$ cat config.mk
export PLATFORM = asap7
export DESIGN_NAME = stream_rr_arbiter
export DESIGN_NICKNAME = d
export VERILOG_FILES = /design/src/rtl/stream_arb_pkg.sv /design/src/rtl/rr_pick.sv /design/src/rtl/stream_rr_arbiter.sv
export SDC_FILE = /design/constraint.sdc
export NUM_CORES = 1
export LEC_CHECK = 0
export ABC_AREA = 1
export ABC_CLOCK_PERIOD_IN_PS = 225
export BUFFER_PORTS_ARGS = -buffer_cell BUFx3_ASAP7_75t_R
export CORE_MARGIN = 1.2
export CORE_UTILIZATION = 45
export CORNER = BC
export DETAILED_ROUTE_END_ITERATION = 16
export PLACE_DENSITY = 0.89
export SLEW_MARGIN = 20
export SYNTH_ARGS = -nofsm -noshare
export SYNTH_HDL_FRONTEND = slang
export SYNTH_SLANG_ARGS = --single-unit
$ cat constraint.sdc
# times in ps, capacitances in fF
create_clock -name clk_i -period 225 [get_ports clk_i]
set_input_delay 45 -clock clk_i [delete_from_list [all_inputs] [get_ports clk_i]]
set_output_delay 45 -clock clk_i [all_outputs]
set_load 10 [all_outputs]
$ cat src/rtl/stream_arb_pkg.sv
// rtl/stream_arb_pkg.sv - shared types and round-robin helper for the stream arbiter
package stream_arb_pkg;

  typedef enum logic {ARB_IDLE, ARB_LOCKED} arb_state_t;

  localparam int RR_MAX_IN    = 32;
  localparam int RR_MAX_IDX_W = 5;

  // Linear-search form of the round-robin pick; returns {valid, idx}.
  function automatic logic [RR_MAX_IDX_W:0] rr_next(
    input logic [RR_MAX_IDX_W-1:0] ptr,
    input logic [RR_MAX_IN-1:0]    req,
    input int unsigned             num_in
  );
    logic                    found;
    logic [RR_MAX_IDX_W-1:0] idx;
    int unsigned             k;
    found = 1'b0;
    idx   = '0;
    for (int unsigned j = 0; j < RR_MAX_IN; j++) begin
      if (j < num_in && !found) begin
        k = (32'(ptr) + j) % num_in;
        if (req[k]) begin
          found = 1'b1;
          idx   = RR_MAX_IDX_W'(k);
        end
      end
    end
    return {found, idx};
  endfunction

endpackage

$ cat src/rtl/rr_pick.sv
// rtl/rr_pick.sv - combinational round-robin pick using a double-width masked priority encoder
module rr_pick
  import stream_arb_pkg::*;
#(
  parameter int NUM_IN = 4,
  parameter int IDX_W  = $clog2(NUM_IN)
) (
  input  logic [NUM_IN-1:0] req_i,
  input  logic [IDX_W-1:0]  ptr_i,
  output logic              gnt_vld_o,
  output logic [IDX_W-1:0]  gnt_idx_o
);

  localparam logic [IDX_W:0] NUM_IN_W = (IDX_W+1)'(NUM_IN);

  logic [2*NUM_IN-1:0] req2;
  logic [2*NUM_IN-1:0] masked;
  logic                found;
  logic [IDX_W:0]      pos;

  // Lower copy masked below ptr, upper copy unmasked: first set bit wraps naturally.
  always_comb begin
    req2 = {req_i, req_i};
    for (int i = 0; i < 2*NUM_IN; i++) begin
      masked[i] = req2[i] & (i >= int'(ptr_i));
    end
    found = 1'b0;
    pos   = '0;
    for (int i = 0; i < 2*NUM_IN; i++) begin
      if (!found && masked[i]) begin
        found = 1'b1;
        pos   = (IDX_W+1)'(i);
      end
    end
    gnt_vld_o = |req_i;
    gnt_idx_o = IDX_W'((pos >= NUM_IN_W) ? (pos - NUM_IN_W) : pos);
  end

endmodule

$ cat src/rtl/stream_rr_arbiter.sv
// rtl/stream_rr_arbiter.sv - packet-granular round-robin stream arbiter with registered output slice
module stream_rr_arbiter
  import stream_arb_pkg::*;
#(
  parameter  int NUM_IN = 4,
  parameter  int DATA_W = 8,
  localparam int IDX_W  = $clog2(NUM_IN)
) (
  input  logic                     clk_i,
  input  logic                     rst_i,
  input  logic [NUM_IN-1:0]        en_i,
  input  logic [NUM_IN*DATA_W-1:0] data_i,
  input  logic [NUM_IN-1:0]        last_i,
  input  logic [NUM_IN-1:0]        vld_i,
  output logic [NUM_IN-1:0]        rdy_o,
  output logic [DATA_W-1:0]        data_o,
  output logic                     last_o,
  output logic [IDX_W-1:0]         src_o,
  output logic                     vld_o,
  input  logic                     rdy_i,
  output logic                     busy_o
);

  arb_state_t        state_q, state_d;
  logic [IDX_W-1:0]  owner_q, owner_d;
  logic [IDX_W-1:0]  ptr_q, ptr_d;
  logic              vld_q, vld_d;
  logic [DATA_W-1:0] data_q, data_d;
  logic              last_q, last_d;
  logic [IDX_W-1:0]  src_q, src_d;
  logic              busy_q;

  logic [NUM_IN-1:0] cand;
  logic              pick_vld;
  logic [IDX_W-1:0]  pick_idx;
  logic              grant_valid;
  logic [IDX_W-1:0]  grant_idx;
  logic              slot_free;
  logic              acc;
  logic              acc_last;
  logic [DATA_W-1:0] acc_data;

  function automatic logic [IDX_W-1:0] idx_inc(input logic [IDX_W-1:0] x);
    return (x == IDX_W'(NUM_IN-1)) ? '0 : x + 1'b1;
  endfunction

  assign cand = vld_i & en_i;

  rr_pick #(
    .NUM_IN (NUM_IN),
    .IDX_W  (IDX_W)
  ) u_pick (
    .req_i     (cand),
    .ptr_i     (ptr_q),
    .gnt_vld_o (pick_vld),
    .gnt_idx_o (pick_idx)
  );

  always_comb begin
    slot_free   = ~vld_q | rdy_i;
    grant_valid = pick_vld;
    grant_idx   = pick_idx;
    if (state_q == ARB_LOCKED) begin
      grant_valid = 1'b1;
      grant_idx   = owner_q;
    end

    rdy_o = '0;
    if (grant_valid && slot_free && !rst_i) begin
      rdy_o[grant_idx] = 1'b1;
    end
    acc      = grant_valid & slot_free & ~rst_i & vld_i[grant_idx];
    acc_last = last_i[grant_idx];
    acc_data = data_i[int'(grant_idx)*DATA_W +: DATA_W];

    state_d = state_q;
    owner_d = owner_q;
    ptr_d   = ptr_q;
    if (acc) begin
      if (acc_last) begin
        state_d = ARB_IDLE;
        ptr_d   = idx_inc(grant_idx);
      end else if (state_q == ARB_IDLE) begin
        state_d = ARB_LOCKED;
        owner_d = grant_idx;
      end
    end

    // Output slice: load on accept, otherwise empty once downstream takes the beat.
    vld_d  = vld_q;
    data_d = data_q;
    last_d = last_q;
    src_d  = src_q;
    if (acc) begin
      vld_d  = 1'b1;
      data_d = acc_data;
      last_d = acc_last;
      src_d  = grant_idx;
    end else if (rdy_i) begin
      vld_d = 1'b0;
    end
  end

  always_ff @(posedge clk_i) begin
    if (rst_i) begin
      state_q <= ARB_IDLE;
      owner_q <= '0;
      ptr_q   <= '0;
      vld_q   <= 1'b0;
      data_q  <= '0;
      last_q  <= 1'b0;
      src_q   <= '0;
      busy_q  <= 1'b0;
    end else begin
      state_q <= state_d;
      owner_q <= owner_d;
      ptr_q   <= ptr_d;
      vld_q   <= vld_d;
      data_q  <= data_d;
      last_q  <= last_d;
      src_q   <= src_d;
      busy_q  <= (state_d == ARB_LOCKED);
    end
  end

  assign vld_o  = vld_q;
  assign data_o = data_q;
  assign last_o = last_q;
  assign src_o  = src_q;
  assign busy_o = busy_q;

endmodule

After elaboration in Yosys (flattened, before gate mapping)
Cells that the tools add are included.
{"block": "totals", "regBits": 17, "in_bits": 47, "out_inout_bits": 17}
{"block": "op_classes", "add_sub_neg": 2, "n_lt_le_gt_ge": 6, "eq_ne": 1, "shifts": 1, "n_mux": 28, "bitwise": 12, "reduce_logical": 22}
{"cell": "32-bit by 6-bit indexed part select with 8-bit output", "n": 1}
{"cell": "3-bit 2-to-1 mux", "n": 6}
{"cell": "1-bit 2-to-1 mux", "n": 15}
{"cell": "1-bit logical AND", "n": 10}
{"cell": "1-bit zero test", "n": 8}
{"cell": "1-bit bitwise AND", "n": 6}
{"cell": "2-bit 2-to-1 mux", "n": 3}
{"cell": "4-bit bitwise AND", "n": 1}
{"cell": "1-bit binary-select mux with 2-bit select", "n": 2}
{"cell": "1-bit by 2-bit greater-or-equal comparator with 1-bit output (first input constant)", "n": 2}
{"cell": "4-bit 2-to-1 mux", "n": 1}
{"cell": "1-bit NOT", "n": 4}
{"cell": "4-bit OR reduction", "n": 1}
{"cell": "3-bit greater-or-equal comparator (second input constant)", "n": 1}
{"cell": "2-bit by 3-bit less-than comparator with 1-bit output (second input constant)", "n": 1}
{"cell": "3-bit AND reduction", "n": 1}
{"cell": "2-bit by 1-bit adder with 2-bit output (second input constant)", "n": 1}
{"cell": "1-bit demux with 2-bit select", "n": 1}
{"cell": "2-bit == test (second input constant)", "n": 1}
{"cell": "2-bit by 1-bit greater-or-equal comparator with 1-bit output (second input constant)", "n": 1}
{"cell": "2-bit greater-or-equal comparator (first input constant)", "n": 1}
{"cell": "2-bit AND reduction", "n": 1}
{"cell": "2-bit nonzero test", "n": 1}
{"cell": "2-bit by 1-bit subtractor with 2-bit output (second input constant)", "n": 1}
{"cell": "1-bit OR", "n": 1}

Logic depth before layout (Yosys ltp)
Gate-level depths: netlist of run 1.
{"block": "logic_depth", "word_depth": 32, "depth_mapped": 13, "mapped_depth_nobuf": 13}

Hierarchy
Synthesis of run 1 repeated with hierarchy kept, for this count alone.
{"block": "hier_totals", "hier_cells": 226, "hier_area_um2": 24.713}
{"module": "stream_rr_arbiter", "n_inst": 1, "cells_per_inst": 203, "area_each_um2": 22.584}
{"module": "rr_pick", "n_inst": 1, "cells_per_inst": 23, "area_each_um2": 2.129}

Least setup slack after synthesis of run 1
Ideal clock, no wire load.
{"block": "synth_timing", "path_type": "register to output", "from": "register ptr_q[1]", "to": "output rdy_o[0]", "t_arrival_ps": 200.0, "required_time_ps": 180.0, "setup_slack_ps": -20.0, "stages_incl_launch_ff": 10, "cell_sequence": "DFFHQNx1 NOR2x2 NOR2x2 INVx2 NAND2x1 AOI21x1 NOR2x2 BUFx6f NOR2x1 AND2x2"}
{"block": "synth_via", "elab_chain_cells": 32, "elab_cells_between_ends": 44, "cone_classes": "add/sub: 1; order compare: 6; mux: 19; bitwise: 3; reduce/logical: 15"}
{"item": "start, declared", "line_no": "stream_rr_arbiter.sv:26", "rtl": "logic [IDX_W-1:0] ptr_q, ptr_d;"}
{"item": "start signal, assigned", "line_no": "stream_rr_arbiter.sv:117", "rtl": "ptr_q <= ptr_d;"}
{"item": "1-bit by 2-bit greater-or-equal comparator with 1-bit output", "line_no": "rr_pick.sv:25", "rtl": "masked[i] = req2[i] & (i >= int'(ptr_i));"}
{"item": "1-bit bitwise AND", "line_no": "rr_pick.sv:25"}
{"item": "1-bit 2-to-1 mux", "line_no": "rr_pick.sv:30", "rtl": "if (!found && masked[i]) begin"}
{"item": "1-bit zero test", "line_no": "rr_pick.sv:30"}
{"item": "1-bit logical AND", "line_no": "rr_pick.sv:30"}
{"item": "1-bit 2-to-1 mux", "line_no": "rr_pick.sv:30"}
{"item": "1-bit zero test", "line_no": "rr_pick.sv:30"}
{"item": "1-bit logical AND", "line_no": "rr_pick.sv:30"}
{"item": "[16 not listed]"}
{"item": "3-bit greater-or-equal comparator or 2-bit by 1-bit subtractor with 2-bit output (tied branches)", "line_no": "rr_pick.sv:36", "rtl": "gnt_idx_o = IDX_W'((pos >= NUM_IN_W) ? (pos - NUM_IN_W) : pos);"}
{"item": "2-bit 2-to-1 mux *", "line_no": "rr_pick.sv:36"}
{"item": "2-bit 2-to-1 mux *", "line_no": "stream_rr_arbiter.sv:63", "rtl": "if (state_q == ARB_LOCKED) begin"}
{"item": "2-bit by 3-bit less-than comparator with 1-bit output (not written as such) or 2-bit by 1-bit greater-or-equal comparator with 1-bit output (tied branches)", "line_no": "stream_rr_arbiter.sv:70", "rtl": "rdy_o[grant_idx] = 1'b1;"}
{"item": "1-bit logical AND (not written as such)", "line_no": "stream_rr_arbiter.sv:70"}
{"item": "1-bit 2-to-1 mux (not written as such)", "line_no": "stream_rr_arbiter.sv:70"}
{"item": "1-bit demux with 2-bit select *", "line_no": "stream_rr_arbiter.sv:70"}
{"item": "4-bit 2-to-1 mux *", "line_no": "stream_rr_arbiter.sv:69", "rtl": "if (grant_valid && slot_free && !rst_i) begin"}
{"item": "end, declared", "line_no": "stream_rr_arbiter.sv:15", "rtl": "output logic [NUM_IN-1:0] rdy_o,"}
Every way passes the cells marked *; elsewhere a longest branch is shown, timed or not.

Final worst setup path of run 1
{"block": "layout_timing", "from": "register ptr_q[1]", "to": "output rdy_o[1]"}
The elaborated chain is that of the path after synthesis.

==> results of run 1 <==
==> cell usage after synthesis, types with 8 or more instances <==
cell type,instances,area share
AND2x2,9,0.037
AND3x1,8,0.033
AO21x1,8,0.033
AOI21x1,13,0.071
AOI22x1,16,0.11
DFFHQNx1,17,0.23
INVx1,25,0.051
NAND2x1,14,0.057
NOR2x1,14,0.057
NOR2x2,13,0.088
OAI21x1,12,0.065
==> state kept, by name (all words and copies together), names as in the netlist <==
name and flops:
data_o 8, src_o 2, last_o 1, owner_q 2
busy_o 1, ptr_q 2, vld_o 1
==> worst min-delay path, stage by stage <==
cell and delay, ps:
BUFx3 9, NOR2x1 7, OA21x2 17
==> power by group through the flow <==
stage | combinational (mW) | clock [mW] | sequential (mW)
final | 0.373 | 0.0877 | 0.148
after global placement | 0.338 | 0 | 0.153
after floorplan | 0.248 | 0 | 0.150
after global routing | 0.385 | 0.0911 | 0.150
after CTS | 0.365 | 0.0877 | 0.148
after detailed placement | 0.341 | 0 | 0.153
==> final cells by class <==
class,count,area (um2)
clock buffers,4,0.4520
inverters,29,1.400
well taps,50,1.458
fillers,211,13.95
multi-input cells,124,14.51
repair buffers,99,9.535
flip-flops and latches,17,4.986
==> layer usage <==
metal,global-route usage,wire length [um],vias up
M1,-,-,774
M2,0.1492,180,977
M3,0.1618,267,124
M4,0.04009,69,36
M5,0.02475,26,0
M6,0,0,0
M7,0,0,-
==> stage by stage <==
stage	std cells	area (um2)	hold slack (ps)	utilization
5_1_grt	323	32.34	30.84	0.6986
6_report	323	32.34	31.41	0.6986
2_1_floorplan	178	21.77	40.38	-
3_5_place_dp	308	30.24	42.14	0.6532
4_1_cts	320	32.00	31.21	0.6913
3_3_place_gp	308	30.24	42.05	0.6532
==> cells by family (layout without fill, tap and decap cells) <==
logic type      after synthesis  in the layout  synth area share
simple gates                 72             72            0.3614
compound gates               52             52            0.2982
buf+inv                      37            132            0.1094
flops                        17             17            0.2310
==> worst max path at each step <==
stage	start	endpoint	slack, ps
global placement	vld_i[2]	data_o[6]	-10
floorplan	ptr_q[1]	ptr_q[0]	0.5
detailed placement	vld_i[2]	data_o[6]	-13
global route	ptr_q[1]	rdy_o[1]	-40
finish	ptr_q[1]	rdy_o[1]	-33
CTS	ptr_q[1]	rdy_o[1]	-34
==> repair_timing <==
| item | 4_1_cts | 5_1_grt |
|---|---|---|
| pin swaps | 7 | 5 |
| setup endpoints to repair | 18 | 20 |
| setup buffers | 6 | 4 |
| resized for setup | 15 | 1 |
| gates cloned | 2 | 0 |
==> summary.md, run 1 <==
| Metric | Value |
|---|---|
| Worst path depth | `10` |
| Worst-Skew Late Latency | `34 ps` |
| Most used cell, CP | `NOR2x2` |
| CP Capture Type | `output port` |
| First-pass GRT wire length | `877 um` |
| Combinational share of power | `0.612` |
| # DRC | `0` |
| Setup WS pre-CTS | `-12.80 ps` |
| Ys flop type | `DFFHQNx1` |
| Worst path arrival time | `213 ps` |
| RD Place Congestion | `0.4871` |
| Share of layout cells above drive strength 1 | `0.5385` |
| # setup viols final | `19` |
| First-iteration detailed-routing DRC count | `16` |
| Mapped Cells | `178` |
| CTS Buf Count | `3` |
| Port Buffer Count | `63` |
| Drt pass-1 iters | `2` |
| Peak supply drop | `4.458 mV` |
| Critical-path cell list | `NOR2x2, NOR2x2, INVx2, NAND2x1, AOI21x1, NOR2x2, BUFx6f, NOR2x2, AND2x4, BUFx12f` |
| Vias/cell | `5.916` |
| Total Routing Usage GR | `0.07761` |
| Status | `complete, but fails checks` |
| Sw frac | `0.4234` |
| Crit Path Category | `register to output port` |
| Mapped Nets | `225` |
| Final Skew | `2.859 ps` |
| Routed WL | `544 um` |
| FF-to-FF Start | `ptr_q[1]` |
| Reg2reg end | `src_o[0]` |
| Most frequent cells in the layout | `BUFx3 (88), INVx1 (24), AOI22x1 (16)` |
| Die Y | `9.305 um` |
| Sequential fraction of the synthesis area | `0.2310` |
| Worst setup margin | `-32.76 ps` |
| Reg2Reg Depth | `12` |
| Synth Warn # | `1` |
| Hold depth | `3` |
| Setup TNS Final | `-305.8 ps` |
| Shortest period the worst path allows | `257.8 ps` |
| Worst-path maximum fanout | `7` |
| Net Sw Power | `0.2579 mW` |
| Clock buffer depth | `2` |
| Distinct cell type count after synthesis | `24` |
| Req. time, crit path | `180 ps` |
| HPWL after DPL | `425.1 um` |
| Synthesized area | `21.46 um2` |
| Fin crit share | `1.146` |
| Full die area | `86.58 um2` |
| Max-cap violation count | `0` |
| Via count | `1,911` |
| Slowest cell delay on critical path | `56 ps` |
| Commonest non-fill, non-tap cell in the layout | `BUFx3` |
| Post-synthesis register bit count | `17` |
| Startpoint Class | `register` |
| Leak | `22.36 nW` |
| Worst-Margin Slew | `50.87 ps` |
| CP max stage cell | `DFFHQNx2` |
| # hold bufs at CTS | `0` |
| Largest net degree at the start of global routing | `15` |
| RSZ-0062 raised after global routing | `yes` |
| Top Ports | `64` |
| Root buffer cell | `BUFx2` |
| Hold WC Path Type | `primary input to register` |
| Core area | `46.29 um2` |
| Total gr overflow | `0` |
| Ant diodes | `0` |
| Pins Over Slew Limit | `0` |
| Hold path startpoint | `rdy_i` |
| Worst Hold Endpoint | `vld_o` |
| Routed wire length per instance | `1.684 um` |
| CP top delay family | `simple AND/OR/NAND/NOR gates` |
| Row count | `25` |
| Clock sink count | `17` |
| Die W | `9.305 um` |
| Fin. Hold Viols | `0` |
| Pint | `0.3513 mW` |
| Post-route ant nets | `0` |
| Sequential power share | `0.244` |
| Avg Cell Area, Syn | `0.1206 um2` |
| Starting density of the core | `0.4636` |
| Asr flop ratio synth | `0` |
| CP Buf/Inv Count | `3` |
| Slew margin rel. | `0.8410` |
| Reg2Reg Setup Slack | `-15 ps` |
| P per Cell Area | `18,840 nW/um2` |
| Total power | `0.6092 mW` |
| Clock Pin Slew Worst Setup and Hold Paths | `23 ps` |
| Fin nets | `321` |
| Vias in the first global route | `1,941` |
| Htree depth | `1` |
| Peak Freq | `3880 MHz` |
| CTS tree | `built` |
| Clock network power share | `0.144` |
| Failing checks | `negative setup slack` |
| Area growth syn-to-layout | `50.68%` |
Power figures use the tool's default switching activity.
==> run 2, diff against run 1 <==
--- a/config.mk
+++ b/config.mk
@@ -6,13 +6,14 @@
 export NUM_CORES = 1
 export LEC_CHECK = 0
 export ABC_AREA = 1
-export ABC_CLOCK_PERIOD_IN_PS = 225
+export ABC_CLOCK_PERIOD_IN_PS = 310
 export BUFFER_PORTS_ARGS = -buffer_cell BUFx3_ASAP7_75t_R
+export CORE_ASPECT_RATIO = 1.2
 export CORE_MARGIN = 1.2
 export CORE_UTILIZATION = 45
 export CORNER = BC
 export DETAILED_ROUTE_END_ITERATION = 16
-export PLACE_DENSITY = 0.89
+export PLACE_DENSITY = 0.86
 export SLEW_MARGIN = 20
 export SYNTH_ARGS = -nofsm -noshare
 export SYNTH_HDL_FRONTEND = slang
==> constraint.sdc (replaced) <==
# times in ps, capacitances in fF
create_clock -name clk_i -period 310 [get_ports clk_i]
set_input_delay 62 -clock clk_i [delete_from_list [all_inputs] [get_ports clk_i]]
set_output_delay 62 -clock clk_i [all_outputs]
set_load 10 [all_outputs]
==> run 2 against run 1 <==
Clock power fell by 29%. First-iteration DRC count fell by 6.3%. Count of clock-buffer cells in the layout did not move. Sequential share of layout area rose by 2.0 points. The flow now finishes without violations. Hold slack improved by 12 ps.
==> summary.md, run 2 (synthesis gave the netlist of run 1 again) <==
| Metric | Value |
|---|---|
| Status | `finished, final reports clean` |
| Leak | `18.05 nW (-19%)` |
| First-iteration detailed-routing DRC count | `15 (-1)` |
| Total Routing Usage GR | `0.06866 (-0.008954)` |
| Worst-path maximum fanout | `9 (+2)` |
| Hold WC Path Type | `register to register` |
| Shortest period the worst path allows | `297.6 ps` |
| Total gr overflow | `0 (unchanged)` |
| Full die area | `86.74 um2 (+0.18%)` |
| Htree depth | `1 (unchanged)` |
| Pint | `0.2162 mW (-38%)` |
| # DRC | `0 (unchanged)` |
| CTS tree | `built` |
| Top Ports | `64 (unchanged)` |
| Pins Over Slew Limit | `0 (unchanged)` |
| Worst path arrival time | `236 ps (+23 ps)` |
| Most frequent cells in the layout | `BUFx3 (67), INVx1 (25), DFFHQNx1 (17)` |
| Final core occ | `0.6300 (-0.06863)` |
| Sw frac | `0.4421 (+0.01878)` |
| M3 Wirelength | `214 um (-20%)` |
| Max-cap violation count | `0 (unchanged)` |
| Slew margin rel. | `0.7489 (-0.09215)` |
| Row count | `27 (+8.0%)` |
| Via count | `1,731 (-9.4%)` |
| Peak Freq | `3360 MHz` |
| # hold bufs at CTS | `0 (unchanged)` |
| Root buffer cell | `BUFx2` |
| HPWL after DPL | `395.5 um (-7.0%)` |
| Total power | `0.3876 mW (-36%)` |
| # setup viols final | `0 (-19)` |
| Setup TNS Final | `0 ps (+305.8 ps)` |
| M4 WL | `63 um (-8.7%)` |
| Routed wire length per instance | `1.537 um (-8.7%)` |
| Crit Path Category | `register to output port` |
| Starting density of the core | `0.4741 (+0.01045)` |
| First-pass GRT wire length | `785 um (-10%)` |
| Port Buffer Count | `63 (unchanged)` |
| Clock buffer depth | `2 (unchanged)` |
| P per Cell Area | `13,590 nW/um2 (-28%)` |
| Max reg flops | `8 (unchanged)` |
| RD Place Congestion | `0.5017 (+3.0%)` |
| CP Capture Type | `output port` |
| Fin. Hold Viols | `0 (unchanged)` |
| Fin nets | `290 (-9.7%)` |
| Req. time, crit path | `248 ps (+68 ps)` |
| Commonest non-fill, non-tap cell in the layout | `BUFx3` |
| Resized cells post-CTS | `0 (-15)` |
| Combinational share of power | `0.560 (-0.052)` |
| Net Sw Power | `0.1714 mW (-34%)` |
| Area growth syn-to-layout | `32.88%` |
| Setup WS pre-CTS | `24.11 ps (+36.91 ps)` |
| Largest net degree at the start of global routing | `16 (+1)` |
| Worst setup margin | `12.42 ps (+45.18 ps)` |
| Setup repair bufs after CTS | `0 (-6)` |
| CTS Buf Count | `3 (unchanged)` |
| Sequential power share | `0.278 (+0.034)` |
| DRT M2 WL | `155 um (-14%)` |
| Final Skew | `3.103 ps (+0.2447 ps)` |
| Die Y | `9.965 um (+7.1%)` |
| Die W | `8.704 um (-6.5%)` |
| Routed WL | `455 um (-16%)` |
| RSZ-0062 raised after global routing | `no` |
| Worst-Skew Late Latency | `34 ps (about the same)` |
| Fin crit share | `0.9599` |
| Peak supply drop | `2.365 mV (-47%)` |
| Worst-Margin Slew | `80.35 ps (+29.49 ps)` |
| Post-route ant nets | `0 (unchanged)` |
| Drt pass-1 iters | `3 (+1)` |
| Vias/cell | `5.848 (-1.2%)` |
| Clock sink count | `17 (unchanged)` |
| Clock network power share | `0.161 (+0.017)` |
| Vias in the first global route | `1,742 (-10%)` |
| Core area | `45.27 um2 (-2.2%)` |
| Startpoint Class | `register` |
| Ant diodes | `0 (unchanged)` |
| Share of layout cells above drive strength 1 | `0.4545 (-0.08392)` |
| Clock Pin Slew Worst Setup and Hold Paths | `24 ps (about the same)` |
## run 2: power by group through the flow
stage          Combinational [mW]  Sequential (mW)  Clock (mW)
2_1_floorplan               0.176            0.108           0
3_3_place_gp                0.217            0.111           0
3_5_place_dp                0.218            0.112           0
4_1_cts                     0.218            0.108      0.0629
5_1_grt                     0.227            0.109      0.0651
6_report                    0.217            0.108      0.0625
## run 2: final cells by class
| cell class | instances | area, um2 |
|---|---|---|
| timing repair buffer | 68 | 6.007 |
| sequential | 17 | 4.957 |
| inverter | 29 | 1.371 |
| fill | 253 | 16.75 |
| multi-input combinational | 124 | 14.16 |
| clock buffer | 4 | 0.4520 |
| tap | 54 | 1.575 |
## run 2: path summary, 6_finish.rpt
kind	startpoint	to	slack [ps]	cells after the start
setup / recovery	ptr_q[1]	rdy_o[0]	12	8
hold / removal	src_o[1]	src_o[1]	43	1
setup reg to reg	ptr_q[1]	owner_q[0]	44	12
hold reg to reg	src_o[1]	src_o[1]	43	1
## run 2: worst max-delay path: stages, from the launching register on
cell	delay [ps]
DFFHQNx1	54
NAND2x1	23
NOR2x2	11
NOR2x1	12
INVx1	8
OAI21x1	31
NOR2x1	20
AND2x2	19
BUFx3	20
## run 2: stage by stage
stage	hold WS (ps)	cell area, um2	instances
after CTS	43.08	28.52	296
after global placement	42.25	28.07	292
after floorplan	40.38	21.46	178
final	43.10	28.52	296
after global routing	43.47	28.52	296
after detailed placement	42.70	28.07	292
## run 2: layer usage
| metal | vias to the layer above | share of wire | GRT usage |
|---|---|---|---|
| M7 | - | 0 | 0 |
| M6 | 0 | 0 | 0 |
| M5 | 2 | 0.044 | 0.02356 |
| M4 | 29 | 0.14 | 0.04724 |
| M3 | 110 | 0.47 | 0.1378 |
| M2 | 878 | 0.34 | 0.1265 |
| M1 | 712 | - | - |
==> run 3, diff against run 2 <==
--- a/config.mk
+++ b/config.mk
@@ -10,10 +10,10 @@
 export BUFFER_PORTS_ARGS = -buffer_cell BUFx3_ASAP7_75t_R
 export CORE_ASPECT_RATIO = 1.2
 export CORE_MARGIN = 1.2
-export CORE_UTILIZATION = 45
+export CORE_UTILIZATION = 38
 export CORNER = BC
 export DETAILED_ROUTE_END_ITERATION = 16
-export PLACE_DENSITY = 0.86
+export PLACE_DENSITY = 0.77
 export SLEW_MARGIN = 20
 export SYNTH_ARGS = -nofsm -noshare
 export SYNTH_HDL_FRONTEND = slang
==> run 3 against run 2 <==
Maximum frequency grew 1.8%. Die area grew 14%. Count of clock-buffer cells in the layout is the same. Sequential cell count is the same. Total power shrank 0.56%. Sequential share of layout area is essentially flat. Setup slack gained 5.2 ps. Register-to-register slack gained 3 ps. First-iteration DRC count grew 150%. Non-clock buffer count is the same. Via count shrank 2.6%. Core utilization shrank 9.4 points. Largest power group unchanged.
==> summary.md, run 3 (synthesis gave the netlist of run 1 again) <==
| Metric | Value |
|---|---|
| Status | `finished, final reports clean` |
| Final core occ | `0.5364 (-0.09355)` |
| Worst path arrival time | `230 ps (-5 ps)` |
| Via count | `1,686 (-2.6%)` |
| Fin. Hold Viols | `0 (unchanged)` |
| Drt pass-1 iters | `2 (-1)` |
| Leak | `17.97 nW (-0.45%)` |
| Req. time, crit path | `248 ps (about the same)` |
| Peak supply drop | `2.347 mV (-0.75%)` |
| Htree depth | `1 (unchanged)` |
| Top Ports | `64 (unchanged)` |
| Full die area | `98.45 um2 (+14%)` |
| # hold bufs at CTS | `0 (unchanged)` |
| First-pass GRT wire length | `739 um (-5.9%)` |
| Setup TNS Final | `0 ps (unchanged)` |
| CTS tree | `built` |
| Clock Pin Slew Worst Setup and Hold Paths | `23 ps (about the same)` |
| HPWL after DPL | `386.4 um (-2.3%)` |
| Fin crit share | `0.9431 (-0.01687)` |
| Routed WL | `447 um (-1.8%)` |
| Ant diodes | `0 (unchanged)` |
| Die Y | `10.63 um (+6.7%)` |
| Startpoint Class | `register` |
| Peak Freq | `3421 MHz (+1.8%)` |
| Clock buffer depth | `2 (unchanged)` |
| Max-cap violation count | `0 (unchanged)` |
| CP Capture Type | `output port` |
| Core area | `53.28 um2 (+18%)` |
| RSZ-0062 raised after global routing | `no` |
| Worst-path maximum fanout | `11 (+2)` |
| Row count | `29 (+7.4%)` |
| Root buffer cell | `BUFx2` |
| Post-route ant nets | `0 (unchanged)` |
| Largest net degree at the start of global routing | `16 (unchanged)` |
| Worst-Skew Late Latency | `33 ps (about the same)` |
| Port Buffer Count | `63 (unchanged)` |
| Worst-Margin Slew | `78.48 ps (-1.869 ps)` |
| Total gr overflow | `0 (unchanged)` |
| Resized cells post-CTS | `0 (unchanged)` |
| P per Cell Area | `13,490 nW/um2 (-0.77%)` |
| Setup repair bufs after CTS | `0 (unchanged)` |
| Slew margin rel. | `0.7547 (+0.005842)` |
| Fillers | `299 (+18%)` |
| Total Routing Usage GR | `0.05760 (-0.01106)` |
| Routed wire length per instance | `1.490 um (-3.1%)` |
| Crit Path Category | `register to output port` |
| CTS Buf Count | `3 (unchanged)` |
| Vias in the first global route | `1,698 (-2.5%)` |
| RD Place Congestion | `0.5070 (+1.1%)` |
| First-iteration detailed-routing DRC count | `37 (+22)` |
| Commonest non-fill, non-tap cell in the layout | `BUFx3` |
| Most frequent cells in the layout | `BUFx3 (68), INVx1 (25), DFFHQNx1 (17)` |
| Shortest period the worst path allows | `292.4 ps (-5.229 ps)` |
| Max reg flops | `8 (unchanged)` |
| Vias/cell | `5.620 (-3.9%)` |
| Area growth syn-to-layout | `33.15%` |
| # DRC | `0 (unchanged)` |
| # setup viols final | `0 (unchanged)` |
| Fin nets | `290 (unchanged)` |
| Die W | `9.260 um (+6.4%)` |
| Starting density of the core | `0.4029 (-0.07123)` |
| Total power | `0.3854 mW (-0.56%)` |
| Share of layout cells above drive strength 1 | `0.4545 (unchanged)` |
| Clock sink count | `17 (unchanged)` |
| Pins Over Slew Limit | `0 (unchanged)` |
| Final Skew | `3.097 ps (-0.006230 ps)` |
| Hold WC Path Type | `register to register` |
[run 3: cell types whose count changed in the layout (fill, tap and decap cells not counted)]
cell    delta
BUFx3      +1
BUFx6f     -1
[run 3: cell type report]
class	count	area, um2	share of cell area
Clock buffer	4	0.4520	0.01582
Timing Repair Buffer	68	5.949	0.2082
Tap cell	58	1.691	0.05918
Multi-Input combinational cell	124	14.16	0.4954
Inverter	29	1.371	0.04796
Sequential cell	17	4.957	0.1735
[run 3: where the power goes]
group	switching (mW)	leakage [nW]	internal (mW)
combinational	0.135	14.8	0.0813
clock	0.0265	0.359	0.0348
sequential	0.00889	2.78	0.0993
[run 3: worst max-delay path, stage by stage (launching register included)]
cell	delay (ps)
DFFHQNx1	54
NAND2x1	23
NOR2x2	11
OAI21x1	11
OAI21x1	14
NOR2x2	25
NOR2x1	15
AND2x2	19
BUFx3	20
[run 3: worst paths after layout]
path	from	to	slack [ps]	cells after the start
min reg2reg	src_o[1]	src_o[1]	44	1
max reg2reg	busy_o	data_o[3]	47	11
max	ptr_q[1]	rdy_o[1]	18	8
min	src_o[1]	src_o[1]	44	1
[run 3: routing by layer]
metal / track usage / wire length [um] / vias up / share of wire
M5: 0.02979 / 29 / 0 / 0.065
M7: 0 / 0 / - / 0
M4: 0.03217 / 54 / 29 / 0.12
M1: - / - / 712 / -
M2: 0.1069 / 150 / 845 / 0.34
M6: 0 / 0 / 0 / 0
M3: 0.1137 / 213 / 100 / 0.48
[run 3: per-stage QoR]
stage	std cells	hold WS, ps	setup WS, ps	cell area, um2
floorplan	178	40.38	41.07	21.46
global placement	296	43.38	25.90	28.12
detailed placement	296	43.96	27.33	28.12
CTS	300	42.53	16.68	28.58
global route	300	42.62	6.500	28.58
finish	300	43.56	17.65	28.58
